## src/rtl/my_bullet_ctrl_if.sv

```systemverilog
// Bullet controller bus: player/fire/hit inputs toward the controller, bullet state back out.
interface my_bullet_ctrl_if;
  logic       frame_tick;
  logic       fire;
  logic [9:0] player_x;
  logic [9:0] player_y;
  logic       hit;
  logic [9:0] b_x;
  logic [9:0] b_y;
  logic       mybullet_en;
  logic [7:0] shots_fired;

  modport master (
    output frame_tick, fire, player_x, player_y, hit,
    input  b_x, b_y, mybullet_en, shots_fired
  );

  modport slave (
    input  frame_tick, fire, player_x, player_y, hit,
    output b_x, b_y, mybullet_en, shots_fired
  );
endinterface

```

## src/rtl/my_bullet_ctrl.sv

```systemverilog
// Single player bullet: spawns on a fire edge, climbs SPEED px per frame, then a frame-counted cooldown.
module my_bullet_ctrl #(
  parameter int SPEED       = 8,
  parameter int X_OFF       = 18,
  parameter int BULLET_H    = 10,
  parameter int COOL_FRAMES = 16
) (
  input logic clk,
  input logic rst,
  my_bullet_ctrl_if.slave bus
);
  localparam int         CW   = (COOL_FRAMES < 2) ? 1 : $clog2(COOL_FRAMES + 1);
  localparam logic [9:0] SP10 = 10'(SPEED);
  localparam logic [9:0] XO10 = 10'(X_OFF);
  localparam logic [9:0] BH10 = 10'(BULLET_H);
  localparam logic [CW-1:0] COOL = CW'(COOL_FRAMES);
  localparam logic [CW-1:0] ONE  = CW'(1);

  typedef enum logic [1:0] {IDLE, FLIGHT, COOLDOWN} state_t;

  state_t        state_q;
  logic          fire_q;
  logic [9:0]    bx_q, by_q;
  logic          en_q;
  logic [7:0]    shots_q;
  logic [CW-1:0] cnt_q;
  logic          fire_rise;

  assign fire_rise = bus.fire & ~fire_q;

  always_ff @(posedge clk or negedge rst) begin
    if (!rst) begin
      state_q <= IDLE;
      // Reset to 1 so a button held through reset does not look like a press.
      fire_q  <= 1'b1;
      bx_q    <= '0;
      by_q    <= '0;
      en_q    <= 1'b0;
      shots_q <= '0;
      cnt_q   <= '0;
    end else begin
      fire_q <= bus.fire;
      case (state_q)
        IDLE: begin
          if (fire_rise) begin
            state_q <= FLIGHT;
            bx_q    <= bus.player_x + XO10;
            by_q    <= (bus.player_y >= BH10) ? bus.player_y - BH10 : '0;
            en_q    <= 1'b1;
            shots_q <= shots_q + 8'd1;
          end
        end
        FLIGHT: begin
          if (bus.hit || (bus.frame_tick && by_q < SP10)) begin
            state_q <= COOLDOWN;
            en_q    <= 1'b0;
            cnt_q   <= COOL;
          end else if (bus.frame_tick) begin
            by_q <= by_q - SP10;
          end
        end
        COOLDOWN: begin
          // A zero count only happens with COOL_FRAMES = 0: leave without waiting for a tick.
          if (cnt_q == '0) begin
            state_q <= IDLE;
          end else if (bus.frame_tick) begin
            cnt_q <= cnt_q - ONE;
            if (cnt_q == ONE) state_q <= IDLE;
          end
        end
        default: state_q <= IDLE;
      endcase
    end
  end

  assign bus.b_x         = bx_q;
  assign bus.b_y         = by_q;
  assign bus.mybullet_en = en_q;
  assign bus.shots_fired = shots_q;
endmodule

```

## src/flat_wrapper.sv

```systemverilog
// flat-port wrapper written by rule: the top's interface ports become plain ports
module my_bullet_ctrl_flat 
#(
  parameter int SPEED       = 8,
  parameter int X_OFF       = 18,
  parameter int BULLET_H    = 10,
  parameter int COOL_FRAMES = 16
)
  (clk, rst, bus_frame_tick, bus_fire, bus_player_x, bus_player_y, bus_hit, bus_b_x, bus_b_y, bus_mybullet_en, bus_shots_fired);
  my_bullet_ctrl_if bus_i ();
  input logic clk;
  input logic rst;
  input wire logic [$bits(bus_i.frame_tick)-1:0] bus_frame_tick;
  input wire logic [$bits(bus_i.fire)-1:0] bus_fire;
  input wire logic [$bits(bus_i.player_x)-1:0] bus_player_x;
  input wire logic [$bits(bus_i.player_y)-1:0] bus_player_y;
  input wire logic [$bits(bus_i.hit)-1:0] bus_hit;
  output wire logic [$bits(bus_i.b_x)-1:0] bus_b_x;
  output wire logic [$bits(bus_i.b_y)-1:0] bus_b_y;
  output wire logic [$bits(bus_i.mybullet_en)-1:0] bus_mybullet_en;
  output wire logic [$bits(bus_i.shots_fired)-1:0] bus_shots_fired;
  assign bus_i.frame_tick = bus_frame_tick;
  assign bus_i.fire = bus_fire;
  assign bus_i.player_x = bus_player_x;
  assign bus_i.player_y = bus_player_y;
  assign bus_i.hit = bus_hit;
  assign bus_b_x = bus_i.b_x;
  assign bus_b_y = bus_i.b_y;
  assign bus_mybullet_en = bus_i.mybullet_en;
  assign bus_shots_fired = bus_i.shots_fired;
  my_bullet_ctrl #(.SPEED(SPEED), .X_OFF(X_OFF), .BULLET_H(BULLET_H), .COOL_FRAMES(COOL_FRAMES)) u_core (.clk(clk), .rst(rst), .bus(bus_i));
endmodule
```

## config.mk

```make
export PLATFORM = asap7
export DESIGN_NAME = my_bullet_ctrl_flat
export DESIGN_NICKNAME = d
export VERILOG_FILES = /design/src/rtl/my_bullet_ctrl_if.sv /design/src/rtl/my_bullet_ctrl.sv /design/src/flat_wrapper.sv
export SDC_FILE = /design/constraint.sdc
export NUM_CORES = 1
export LEC_CHECK = 0
export BUFFER_PORTS_ARGS = -buffer_cell BUFx3_ASAP7_75t_R
export CAP_MARGIN = 15
export CORE_MARGIN = 1.2
export CORE_UTILIZATION = 59
export CORNER = TC
export DETAILED_ROUTE_END_ITERATION = 8
export PLACE_DENSITY = 0.87
export SETUP_SLACK_MARGIN = 10.0
export SYNTH_ARGS = -nofsm -noshare
export SYNTH_HDL_FRONTEND = slang
export SYNTH_SLANG_ARGS = --single-unit
```

## constraint.sdc

```tcl
# times in ps, capacitances in fF
create_clock -name clk -period 665 [get_ports clk]
set_input_delay 66.5 -clock clk [delete_from_list [all_inputs] [get_ports clk]]
set_output_delay 66.5 -clock clk [all_outputs]
set_load 2 [all_outputs]
```

; Word-level counts from Yosys, hierarchy flattened
; Index checks and enable logic that the tools add are counted.
[totals]
regBits = 37
word_cells = 56
[classes]
eq_ne = 11
n_reduce_logical = 11
bitwise_logic = 2
muxes = 18
n_lt_le_gt_ge = 2
addsub = 5
[ops]
columns = operator, count
row1 = 10-bit 2-to-1 mux, 4
row2 = 10-bit case mux with 2 select lines, 1
row3 = 10-bit by 4-bit subtractor with 10-bit output (second input constant), 2
row4 = 5-bit 2-to-1 mux, 3
row5 = 4-bit AND reduction, 3
row6 = 10-bit by 5-bit adder with 10-bit output (second input constant), 1
row7 = 10-bit by 4-bit greater-or-equal comparator with 1-bit output (second input constant), 1
row8 = 10-bit by 4-bit < comparator with 1-bit output (second input constant), 1
row9 = 2-bit 2-to-1 mux, 5
row10 = 5-bit case mux with 2 select lines, 1
row11 = 8-bit by 1-bit adder with 8-bit output (second input constant), 1
row12 = 2-bit inequality test (second input constant), 4
row13 = 2-bit case mux with 3 select lines, 1
row14 = 5-bit by 1-bit == test with 1-bit output (second input constant), 1
row15 = 5-bit logical NOT, 1
row16 = 5-bit by 1-bit subtractor with 5-bit output (second input constant), 1
row17 = 2-bit by 1-bit inequality test with 1-bit output (second input constant), 2
row18 = 2-bit nonzero test, 2
row19 = 3-bit by 1-bit inequality test with 1-bit output (second input constant), 1
row20 = 3-bit by 2-bit inequality test with 1-bit output (second input constant), 1
row21 = 3-bit AND reduction, 1
row22 = 2-bit by 1-bit == test with 1-bit output (second input constant), 1
row23 = 2-bit == test (second input constant), 1
row24 = 2-bit logical NOT, 1
row25 = other kinds (7), 8

; Logic depth before layout (Yosys ltp)
; Gate-level depths: netlist (run 1).
[logic_depth]
depth_word = 5
depth_mapped = 6

; Worst setup path before layout (run 1)
; No wires, ideal clock.
[synth_timing]
kind = register -> register
start = register u_core.state_q[0]
end = register u_core.by_q[6] (netlist: u_core.bus.b_y[6])
stages_incl_launch_ff = 7
path_slack_ps = 410.7
required_ps = 646.1
n_path_buf = 1
period_less_slack_ps = 254.3
arrival_time_ps = 235.4
path_cell_list = DFFASRHQNx1 -> AND2x2 -> NAND3x1 -> BUFx2 -> OA21x2 -> AO221x1 -> OA21x2
[synth_via]
elab_chain_cells = 3
word_cells_on_any_way = 8
classes_between = 4 x eq/ne / 1 x mux / 3 x reduce/logical
[synth_rtl]
columns = item, line_no
row1 = from (decl), my_bullet_ctrl.sv:21  ; state_t state_q;
row2 = from (signal assigned), my_bullet_ctrl.sv:33  ; state_q <= IDLE;
row3 = from (signal assigned), my_bullet_ctrl.sv:46  ; state_q <= FLIGHT;
row4 = from (signal assigned), my_bullet_ctrl.sv:55  ; state_q <= COOLDOWN;
row5 = 2-bit by 1-bit == test with 1-bit output or 2-bit logical NOT (tied branches), my_bullet_ctrl.sv:43  ; case (state_q)
row6 = "2-bit inequality test (no source line), or another cell as far along", n/a
row7 = 4-bit AND reduction (no source line), n/a
row8 = to (signal assigned), my_bullet_ctrl.sv:48  ; by_q <= (bus.player_y >= BH10) ? bus.player_y - BH10 : '0;
row9 = to (signal assigned), my_bullet_ctrl.sv:59  ; by_q <= by_q - SP10;
row10 = to (decl), my_bullet_ctrl.sv:23  ; logic [9:0] bx_q, by_q;
; Parallel ways exist; a longest one is shown, timed or not.
; A chain may end at the register's enable or synchronous reset.

; Worst setup path after layout (run 1)
[layout_timing]
start = register u_core.state_q[0]
end = register u_core.shots_q[7] (netlist: u_core.bus.shots_fired[7])
[layout_via]
elab_chain_cells = 2
[layout_rtl]
columns = item, line_no
row1 = 2-bit logical NOT, my_bullet_ctrl.sv:43
row2 = 2-bit AND reduction (no source line), n/a
row3 = to (signal assigned), my_bullet_ctrl.sv:50  ; shots_q <= shots_q + 8'd1;
row4 = to (decl), my_bullet_ctrl.sv:25  ; logic [7:0] shots_q;
; Every way passes these cells.

==> metrics, run 1 <==
status completed; layout cell share with drive strength beyond 1 0.368; Core Rows 26; hpwl dp 441 µm; Starting Density 0.619; post-synth cell types 35; IO buf count 53; worst path arrival time 365 ps; Startpoint Class register; relative slew slack 0.429; Routed Antenna Nets 0; pre-CTS WS 333 ps; hold buffers post-CTS 0; vias in the first global route 2218; worst hold endpoint u_core.fire_q$_DFF_PN1_; #FFs+latches synth 37; syn_area_per_cell 0.143 µm²; Pwr Density 8250 mW/mm²; Primary FF master, synth DFFASRHQNx1; # IOs 54; setup ws final 336 ps; WP buf/inv 0; RSZ-0062 raised after global routing no; worst slew pin tran 183 ps; detailed-route via count 2249; Overflow after GRT 0; reg2reg start u_core.state_q[0]$_DFFE_PN0P_; crit path cell chain AND2x2 -> NAND3x1 -> OR5x1 -> OR4x1 -> XNOR2x1; Simple-Gate Fraction of Synth Area 0.189; Syn Std Cell Area 31.4 µm²; hold path cells 1; GRT Util Overall 0.0747; drt drc 0; H-tree depth 2; hold slack 8.66 ps; Leakage 27.1 nW; synth-to-layout area growth 24.9%; antenna fix cells 0; Setup-failing EPs final 0; Layout Nets 334; Max Root-Sink Buffers 2; Worst Hold Launch bus_fire; area of the die 94.0 µm²; Placer Congestion 0.549; total wire length 566 µm; Adder-Cell Fraction of Synth Area 0; Hold Crit Class primary input to register; largest net degree at the start of global routing 38; CTS tree built; main combinational cell family by area after synthesis compound AO/OA/AOI/OAI gates; clk_skew 4.11 ps; wire per inst 1.56 µm; compound-cell area share of the yosys netlist 0.201; Critical-path top delay cell NAND3x1; YS warnings 1; CP Class register to register; Async SR Flop Fraction 1.00; FF-to-FF End u_core.bus.shots_fired[7]$_DFFE_PN0P_; reg2reg setup slack 336 ps; Final min period 329 ps; TNS Setup 0 ps; Peak VDD IR 1630 µV; fmax 3040 MHz; Starting DRT DRC Count 17; Clk Latency, worst-skew pair 52 ps; clk sinks 37; M3 wire length 273 µm; chip width 9.70 µm; period utilisation layout 0.495; slowest cell delay on critical path 85 ps; max_cap viols 0; Die Ht 9.70 µm; CP required 700 ps; Clk pin slew, worst setup/hold paths 35 ps; Root Driver BUFx2; total power 0.324 mW; PostCTS Resize Cnt 0; Initial DRT Pass Iterations 3; xor and xnor fraction of the mapped netlist area 0.0872; setup repair bufs after CTS 0; vias per cell 6.21; final hold vios 0; CP max FO 21; non-filler cells, final 362; Top delay family on crit path simple AND/OR/NAND/NOR gates; CTS Buf Count 5; Core Region 50.8 µm²; WL M4 61 µm; final slew viol count 0; r2r worst-path depth 5; WL M2 205 µm; Synth Instances 219; first-pass GRT wire length 948 µm; Placed Cells 354; Seq/Total Area, Yosys 0.446; CP endpoint kind register
-- power by group --
part	total [mW]	internal (mW)	leakage (nW)	switching, mW
combinational	0.160	0.0876	19.9	0.0722
clock	0.0365	0.0148	0.725	0.0217
sequential	0.127	0.101	6.43	0.0264
-- synthesized netlist by cell type, types with 2 or more instances --
cell         count  area [µm²]
OAI21x1          8       0.933
BUFx2            3       0.219
INVx1           40        1.75
OR2x2            3       0.262
AND3x1          10       0.875
OR5x1            2       0.233
XOR2x2           3       0.481
AO22x1           2       0.262
BUFx6f           2       0.292
OAI22x1          3       0.437
AO32x1           3       0.350
OR3x1            7       0.612
AO21x1          16        1.40
NAND2x1         12        1.05
AND2x2           9       0.787
NOR2x1           5       0.437
XNOR2x2         13        2.08
OR4x1            5       0.510
OA21x2          18        1.84
OA22x2           2       0.292
AOI21x1          2       0.233
AND4x1           2       0.204
DFFASRHQNx1     37        14.0
-- flip-flops by register name, indices dropped and copies added, names as in the netlist --
| signal | cells |
|---|---|
| u_core.bus.mybullet_en | 1 |
| u_core.bus.b_x | 10 |
| u_core.bus.b_y | 10 |
| u_core.cnt_q | 5 |
| u_core.bus.shots_fired | 8 |
| u_core.state_q | 2 |
| u_core.fire_q | 1 |
-- per-layer routing --
| layer | share of wire | global-route usage |
|---|---|---|
| M7 | 0 | 0 |
| M6 | 0 | 0 |
| M5 | 0.048 | 0.0318 |
| M4 | 0.11 | 0.0293 |
| M3 | 0.48 | 0.144 |
| M2 | 0.36 | 0.161 |
-- placed cells by master, fill, tap and decap left out, types with 2 or more instances in the layout --
master,instances
TIEHIx1,37
OR5x1,2
OR3x1,7
AND4x1,2
OAI21x1,8
OR4x1,5
OR2x2,3
NAND2x1,12
OAI22x1,3
AO32x1,3
AND2x2,9
AND3x1,10
XOR2x2,3
NOR2x1,5
DFFASRHQNx1,37
XNOR2x2,13
INVx1,40
BUFx3,53
BUFx2,6
AO22x1,2
AO21x1,16
AOI21x1,2
OA22x2,2
OA21x2,18
-- worst reg2reg max path, delay by kind of cell (launching register included) --
family | cells | stage delay (ps)
AND/OR/NAND/NOR | 4 | 213
flip-flops | 1 | 77
XOR/XNOR | 1 | 23
-- worst max path at each step --
stage / startpoint / to / slack, ps / depth (start not counted)
detailed placement: bus_fire / u_core.bus.shots_fired[7]$_DFFE_PN0P_ / 333 / 6
CTS: u_core.state_q[0]$_DFFE_PN0P_ / u_core.bus.shots_fired[7]$_DFFE_PN0P_ / 335 / 5
global route: u_core.state_q[0]$_DFFE_PN0P_ / u_core.bus.shots_fired[7]$_DFFE_PN0P_ / 321 / 5
global placement: bus_fire / u_core.bus.shots_fired[7]$_DFFE_PN0P_ / 338 / 6
floorplan: u_core.state_q[0]$_DFFE_PN0P_ / u_core.bus.b_y[6]$_DFFE_PN0P_ / 411 / 6
finish: u_core.state_q[0]$_DFFE_PN0P_ / u_core.bus.shots_fired[7]$_DFFE_PN0P_ / 336 / 5
-- stage by stage --
| step | utilization | area, µm² |
|---|---|---|
| floorplan | - | 33.0 |
| global placement | 0.759 | 38.5 |
| detailed placement | 0.759 | 38.5 |
| CTS | 0.772 | 39.2 |
| global route | 0.772 | 39.2 |
| finish | 0.772 | 39.2 |
-- logic make-up (layout without fill, tap and decap cells) --
group / Yosys count / count (layout)
XOR/XNOR: 17 / 17
buffers and inverters: 46 / 101
other: 1 / 37
AO/OA/AOI/OAI: 58 / 58
AND/OR/NAND/NOR: 60 / 60
flip-flops: 37 / 37
-- final cells by class --
cell class	count	area, µm²
multi-input combinational	135	15.0
sequential	37	14.0
fill	271	11.6
timing repair buffer	53	4.64
inverter	40	1.75
tie	37	1.62
tap	52	1.52
clock buffer	7	0.612
clock inverter	1	0.0729
(Power assumes the default switching activity.)
==> run 2: changes to the inputs <==
Settings changed: CORE_UTILIZATION 59 to 50, PLACE_DENSITY 0.87 to 0.79.
Clock period 665 ps to 300 ps, I/O delays scaled along.
==> run 2 against run 1 <==
Net effect: core utilization shrank 9.9 points; global-route usage down 0.59 points; flip-flop and latch count unchanged; worst setup slack got worse by 310 ps; critical path depth stayed put; non-clock buffer count is 9 higher; register-to-register slack worse by 310 ps; via count is 2.8% higher; die area up 13%; clock power grew 120%.
==> metrics, run 2 (synthesized netlist as in run 1, its figures left out) <==
fmax 3710 MHz; Max Root-Sink Buffers 2; reg2reg setup slack 30 ps; first-pass GRT wire length 986 µm; wire per inst 1.57 µm; switching power 0.271 mW; commonest non-fill, non-tap cell in the layout BUFx3; vias in the first global route 2203; CP required 337 ps; worst slew pin tran 118 ps; Starting DRT DRC Count 81; Setup-failing EPs final 0; Leakage 28.1 nW; H-tree depth 2; Hold Crit Class primary input to async pin; CP max FO 8; Clk Latency, worst-skew pair 54 ps; CTS tree built; clk sinks 37; total wire length 589 µm; FF-to-FF End u_core.cnt_q[4]$_DFFE_PN0P_; r2r worst-path depth 5; PostCTS Resize Cnt 0; Gate power share 0.501; TNS Setup 0 ps; vias per cell 6.16; clk_skew 5.54 ps; layout cell share with drive strength beyond 1 0.386; CTS Buf Count 5; pre-CTS WS 39.6 ps; Layout Nets 343; Switching Fraction 0.374; RSZ-0062 raised after global routing no; sequential fraction of design power 0.386; Filler cells 348; CP endpoint kind register; Seq. cell area 14.0 µm²; clock power share 0.113; largest net degree at the start of global routing 38; relative slew slack 0.631; Pwr Density 18100 mW/mm²; Routed Antenna Nets 0; max_cap viols 0; internal power 0.453 mW; reg2reg start u_core.state_q[1]$_DFFE_PN0P_; Core Region 59.6 µm²; total power 0.724 mW; Root Driver BUFx2; setup ws final 30.1 ps; Die Ht 10.3 µm; hpwl dp 455 µm; IO buf count 53; Startpoint Class register; Peak VDD IR 3450 µV; Placer Congestion 0.555; status completed; area of the die 107 µm²; synth-to-layout area growth 27.7%; final slew viol count 0; Starting Density 0.527; Clk pin slew, worst setup/hold paths 37 ps; # IOs 54; drt drc 0; antenna fix cells 0; chip width 10.3 µm; Multi-input gate area 15.0 µm²; Overflow after GRT 0; Final min period 270 ps; Initial DRT Pass Iterations 4; detailed-route via count 2311; CP Class register to register; most frequent cells in the layout BUFx3, INVx1, DFFASRHQNx1, TIEHIx1, OA21x2; Core Rows 28; GRT Util Overall 0.0688; final hold vios 0; worst path arrival time 307 ps; period utilisation layout 0.900
run 2: changes by cell type in the layout (fill, tap and decap cells not counted):
cell,previous run,this run
INVx4,0,1
BUFx6f,0,1
BUFx3,53,54
BUFx2,6,12
run 2: worst max-delay path by stage:
| stage | start | endpoint | slack, ps | cells past startpoint |
|---|---|---|---|---|
| 2_1_floorplan | u_core.state_q[0]$_DFFE_PN0P_ | u_core.bus.b_y[6]$_DFFE_PN0P_ | 46 | 6 |
| 3_3_place_gp | u_core.state_q[1]$_DFFE_PN0P_ | u_core.cnt_q[3]$_DFFE_PN0P_ | 43 | 5 |
| 3_5_place_dp | u_core.cnt_q[1]$_DFFE_PN0P_ | u_core.cnt_q[4]$_DFFE_PN0P_ | 40 | 5 |
| 4_1_cts | u_core.state_q[1]$_DFFE_PN0P_ | u_core.cnt_q[4]$_DFFE_PN0P_ | 34 | 5 |
| 5_1_grt | u_core.state_q[1]$_DFFE_PN0P_ | u_core.cnt_q[4]$_DFFE_PN0P_ | 19 | 5 |
| 6_report | u_core.state_q[1]$_DFFE_PN0P_ | u_core.cnt_q[4]$_DFFE_PN0P_ | 30 | 5 |
run 2: layout make-up:
cell class / count / share of cell area
multi-input cells: 135 / 0.374
flip-flops and latches: 37 / 0.350
repair buffers: 62 / 0.134
inverters: 40 / 0.0436
well taps: 56 / 0.0407
tie cells: 37 / 0.0403
clock buffers: 6 / 0.0134
clock inverters: 2 / 0.00400
run 2: repair_timing:
| action | in CTS | in global routing |
|---|---|---|
| endpoints found under the setup margin | 0 | 0 |
| hold buffers | 6 | 1 |
| setup buffers | 0 | 0 |
| endpoints found under the hold margin | 40 | 1 |
run 2: power by group through the flow:
| stage | Sequential (mW) | Clock (mW) | Combinational (mW) |
|---|---|---|---|
| after floorplan | 0.275 | 0 | 0.260 |
| after global placement | 0.283 | 0 | 0.360 |
| after detailed placement | 0.284 | 0 | 0.363 |
| after CTS | 0.279 | 0.0827 | 0.365 |
| after global routing | 0.284 | 0.0862 | 0.381 |
| final | 0.279 | 0.0821 | 0.363 |
run 2: layer usage:
metal | vias up | global-route usage | wire length (µm)
M1 | 887 | - | -
M2 | 1255 | 0.138 | 214
M3 | 136 | 0.141 | 292
M4 | 33 | 0.0279 | 54
M5 | 0 | 0.0278 | 27
M6 | 0 | 0 | 0
M7 | - | 0 | 0
run 2: per-stage QoR:
stage                     utilization  hold WS [ps]  instance area, µm²  std cells
final                           0.673          1.05                40.1        375
after global routing            0.673         0.972                40.1        375
after CTS                       0.672          1.14                40.0        374
after detailed placement        0.653          35.7                38.9        360
after global placement          0.653          35.8                38.9        360
after floorplan                     -          3.33                33.0        255
run 2: critical path, cell delays in order, from the launching register on:
cell and delay [ps]:
DFFASRHQNx1 83, INVx1 21, NAND2x1 34, AOI211x1 46, NAND2x1 39, OA21x2 28
==> run 3: changes to the inputs <==
Settings changed: CORE_ASPECT_RATIO from default to 0.5.
==> run 3 against run 2 <==
Net effect: critical path depth increased by 1; clock skew shrank 2.4 ps; count of clock-buffer cells in the layout increased by 1; core utilization fell by 1.0 points; power increased by 3.2%; the flow now finishes with violations (negative hold slack); worst hold slack worse by 3.1 ps; register-to-register slack about the same; final area shrank 0.76%; sequential share of layout area grew 0.27 points; clock power rose by 30%; final cell count is 4.5% lower; highest routed layer unchanged; sequential power hardly changed.
==> metrics, run 3 (synthesized netlist as in run 1, its figures left out) <==
wire per inst 1.65 µm; CP Class register to register; final slew viol count 0; Leakage 28.4 nW; H-tree depth 2; WL M4 51 µm; Die Ht 8.01 µm; area of the die 109 µm²; highest routed layer M5; GRT Util Overall 0.0683; Final min period 271 ps; commonest non-fill, non-tap cell in the layout BUFx3; period utilisation layout 0.902; vias per cell 6.43; Initial DRT Pass Iterations 3; largest net degree at the start of global routing 38; hpwl dp 464 µm; TNS Setup 0 ps; r2r worst-path depth 6; IO buf count 53; Max Root-Sink Buffers 2; most frequent cells in the layout BUFx3, INVx1, DFFASRHQNx1, TIEHIx1, OA21x2; Routed Antenna Nets 0; Pwr Density 18800 mW/mm²; RSZ-0062 raised after global routing no; CP endpoint kind register; # IOs 54; Critical path origin u_core.state_q[0]$_DFFE_PN0P_; WL M2 203 µm; final hold vios 4; Starting DRT DRC Count 37; hold slack -2.07 ps; Starting Density 0.523; Overflow after GRT 0; fmax 3700 MHz; reg2reg start u_core.state_q[0]$_DFFE_PN0P_; Setup-failing EPs final 0; relative slew slack 0.621; M3 wire length 295 µm; Core Rows 20; Clk pin slew, worst setup/hold paths 23 ps; CP required 340 ps; total wire length 591 µm; clk_skew 3.09 ps; vias in the first global route 2357; clk sinks 37; max_cap viols 0; status complete, but fails checks; Placer Congestion 0.549; Core Region 60.1 µm²; Startpoint Class register; violated checks negative hold slack; chip width 13.6 µm; drt drc 0; Root Driver BUFx4; worst path arrival time 311 ps; Clk Latency, worst-skew pair 56 ps; detailed-route via count 2303; first-pass GRT wire length 990 µm; worst slew pin tran 121 ps; Hold Crit Class primary input to async pin; CP max FO 14; Layout Nets 342; CTS tree built; antenna fix cells 0; CTS Buf Count 5; layout cell share with drive strength beyond 1 0.384; synth-to-layout area growth 26.7%; Peak VDD IR 9350 µV
run 3: worst paths after layout:
kind / end / slack (ps)
setup / recovery: u_core.bus.shots_fired[3]$_DFFE_PN0P_ / 29
max in group asynchronous: u_core.fire_q$_DFF_PN1_ / 236
hold reg to reg: u_core.bus.b_x[5]$_DFFE_PN0P_ / 56
setup reg to reg: u_core.bus.shots_fired[3]$_DFFE_PN0P_ / 29
min in group clk: u_core.bus.b_y[0]$_DFFE_PN0P_ / 5
hold / removal: u_core.bus.b_y[6]$_DFFE_PN0P_ / -2
run 3: final cells by class:
cell class	instances	area (µm²)
timing repair buffer	61	5.26
clock inverter	1	0.117
fill	326	20.3
tap	40	1.17
multi-input combinational	135	15.0
inverter	40	1.75
tie	37	1.62
sequential	37	14.0
clock buffer	7	0.860
run 3: critical path: stages, from the launching register on:
cell         delay (ps)
DFFASRHQNx1          71
AND2x2               28
NAND3x1              21
BUFx3                39
OR3x1                40
OR2x2                27
XNOR2x2              28
run 3: report_power, final:
part           leakage, nW  internal (mW)  total (mW)  switching [mW]
clock                 1.23         0.0548       0.107          0.0519
combinational         20.7          0.198       0.362           0.164
sequential            6.43          0.225       0.279          0.0546
run 3: metal layers:
| metal | vias to the layer above | GRT usage |
|---|---|---|
| M1 | 887 | - |
| M7 | - | 0 |
| M4 | 44 | 0.0236 |
| M2 | 1244 | 0.134 |
| M3 | 128 | 0.142 |
| M5 | 0 | 0.0359 |
| M6 | 0 | 0 |
run 3: stage by stage:
| stage | std cells | utilization | cell area [µm²] | setup WS [ps] | power, mW |
|---|---|---|---|---|---|
| finish | 358 | 0.663 | 39.8 | 29.4 | 0.748 |
| global route | 358 | 0.663 | 39.8 | 21.1 | 0.778 |
| CTS | 358 | 0.663 | 39.8 | 28.4 | 0.752 |
| detailed placement | 345 | 0.640 | 38.5 | 33.9 | 0.647 |
| global placement | 345 | 0.640 | 38.5 | 37.5 | 0.642 |
| floorplan | 255 | - | 33.0 | 45.7 | 0.535 |
run 3: what timing repair did:
action	4_1_cts	5_1_grt
gates resized for setup	0	0
hold buffers	5	0
setup buffers	0	0
endpoints found under the hold margin	39	0
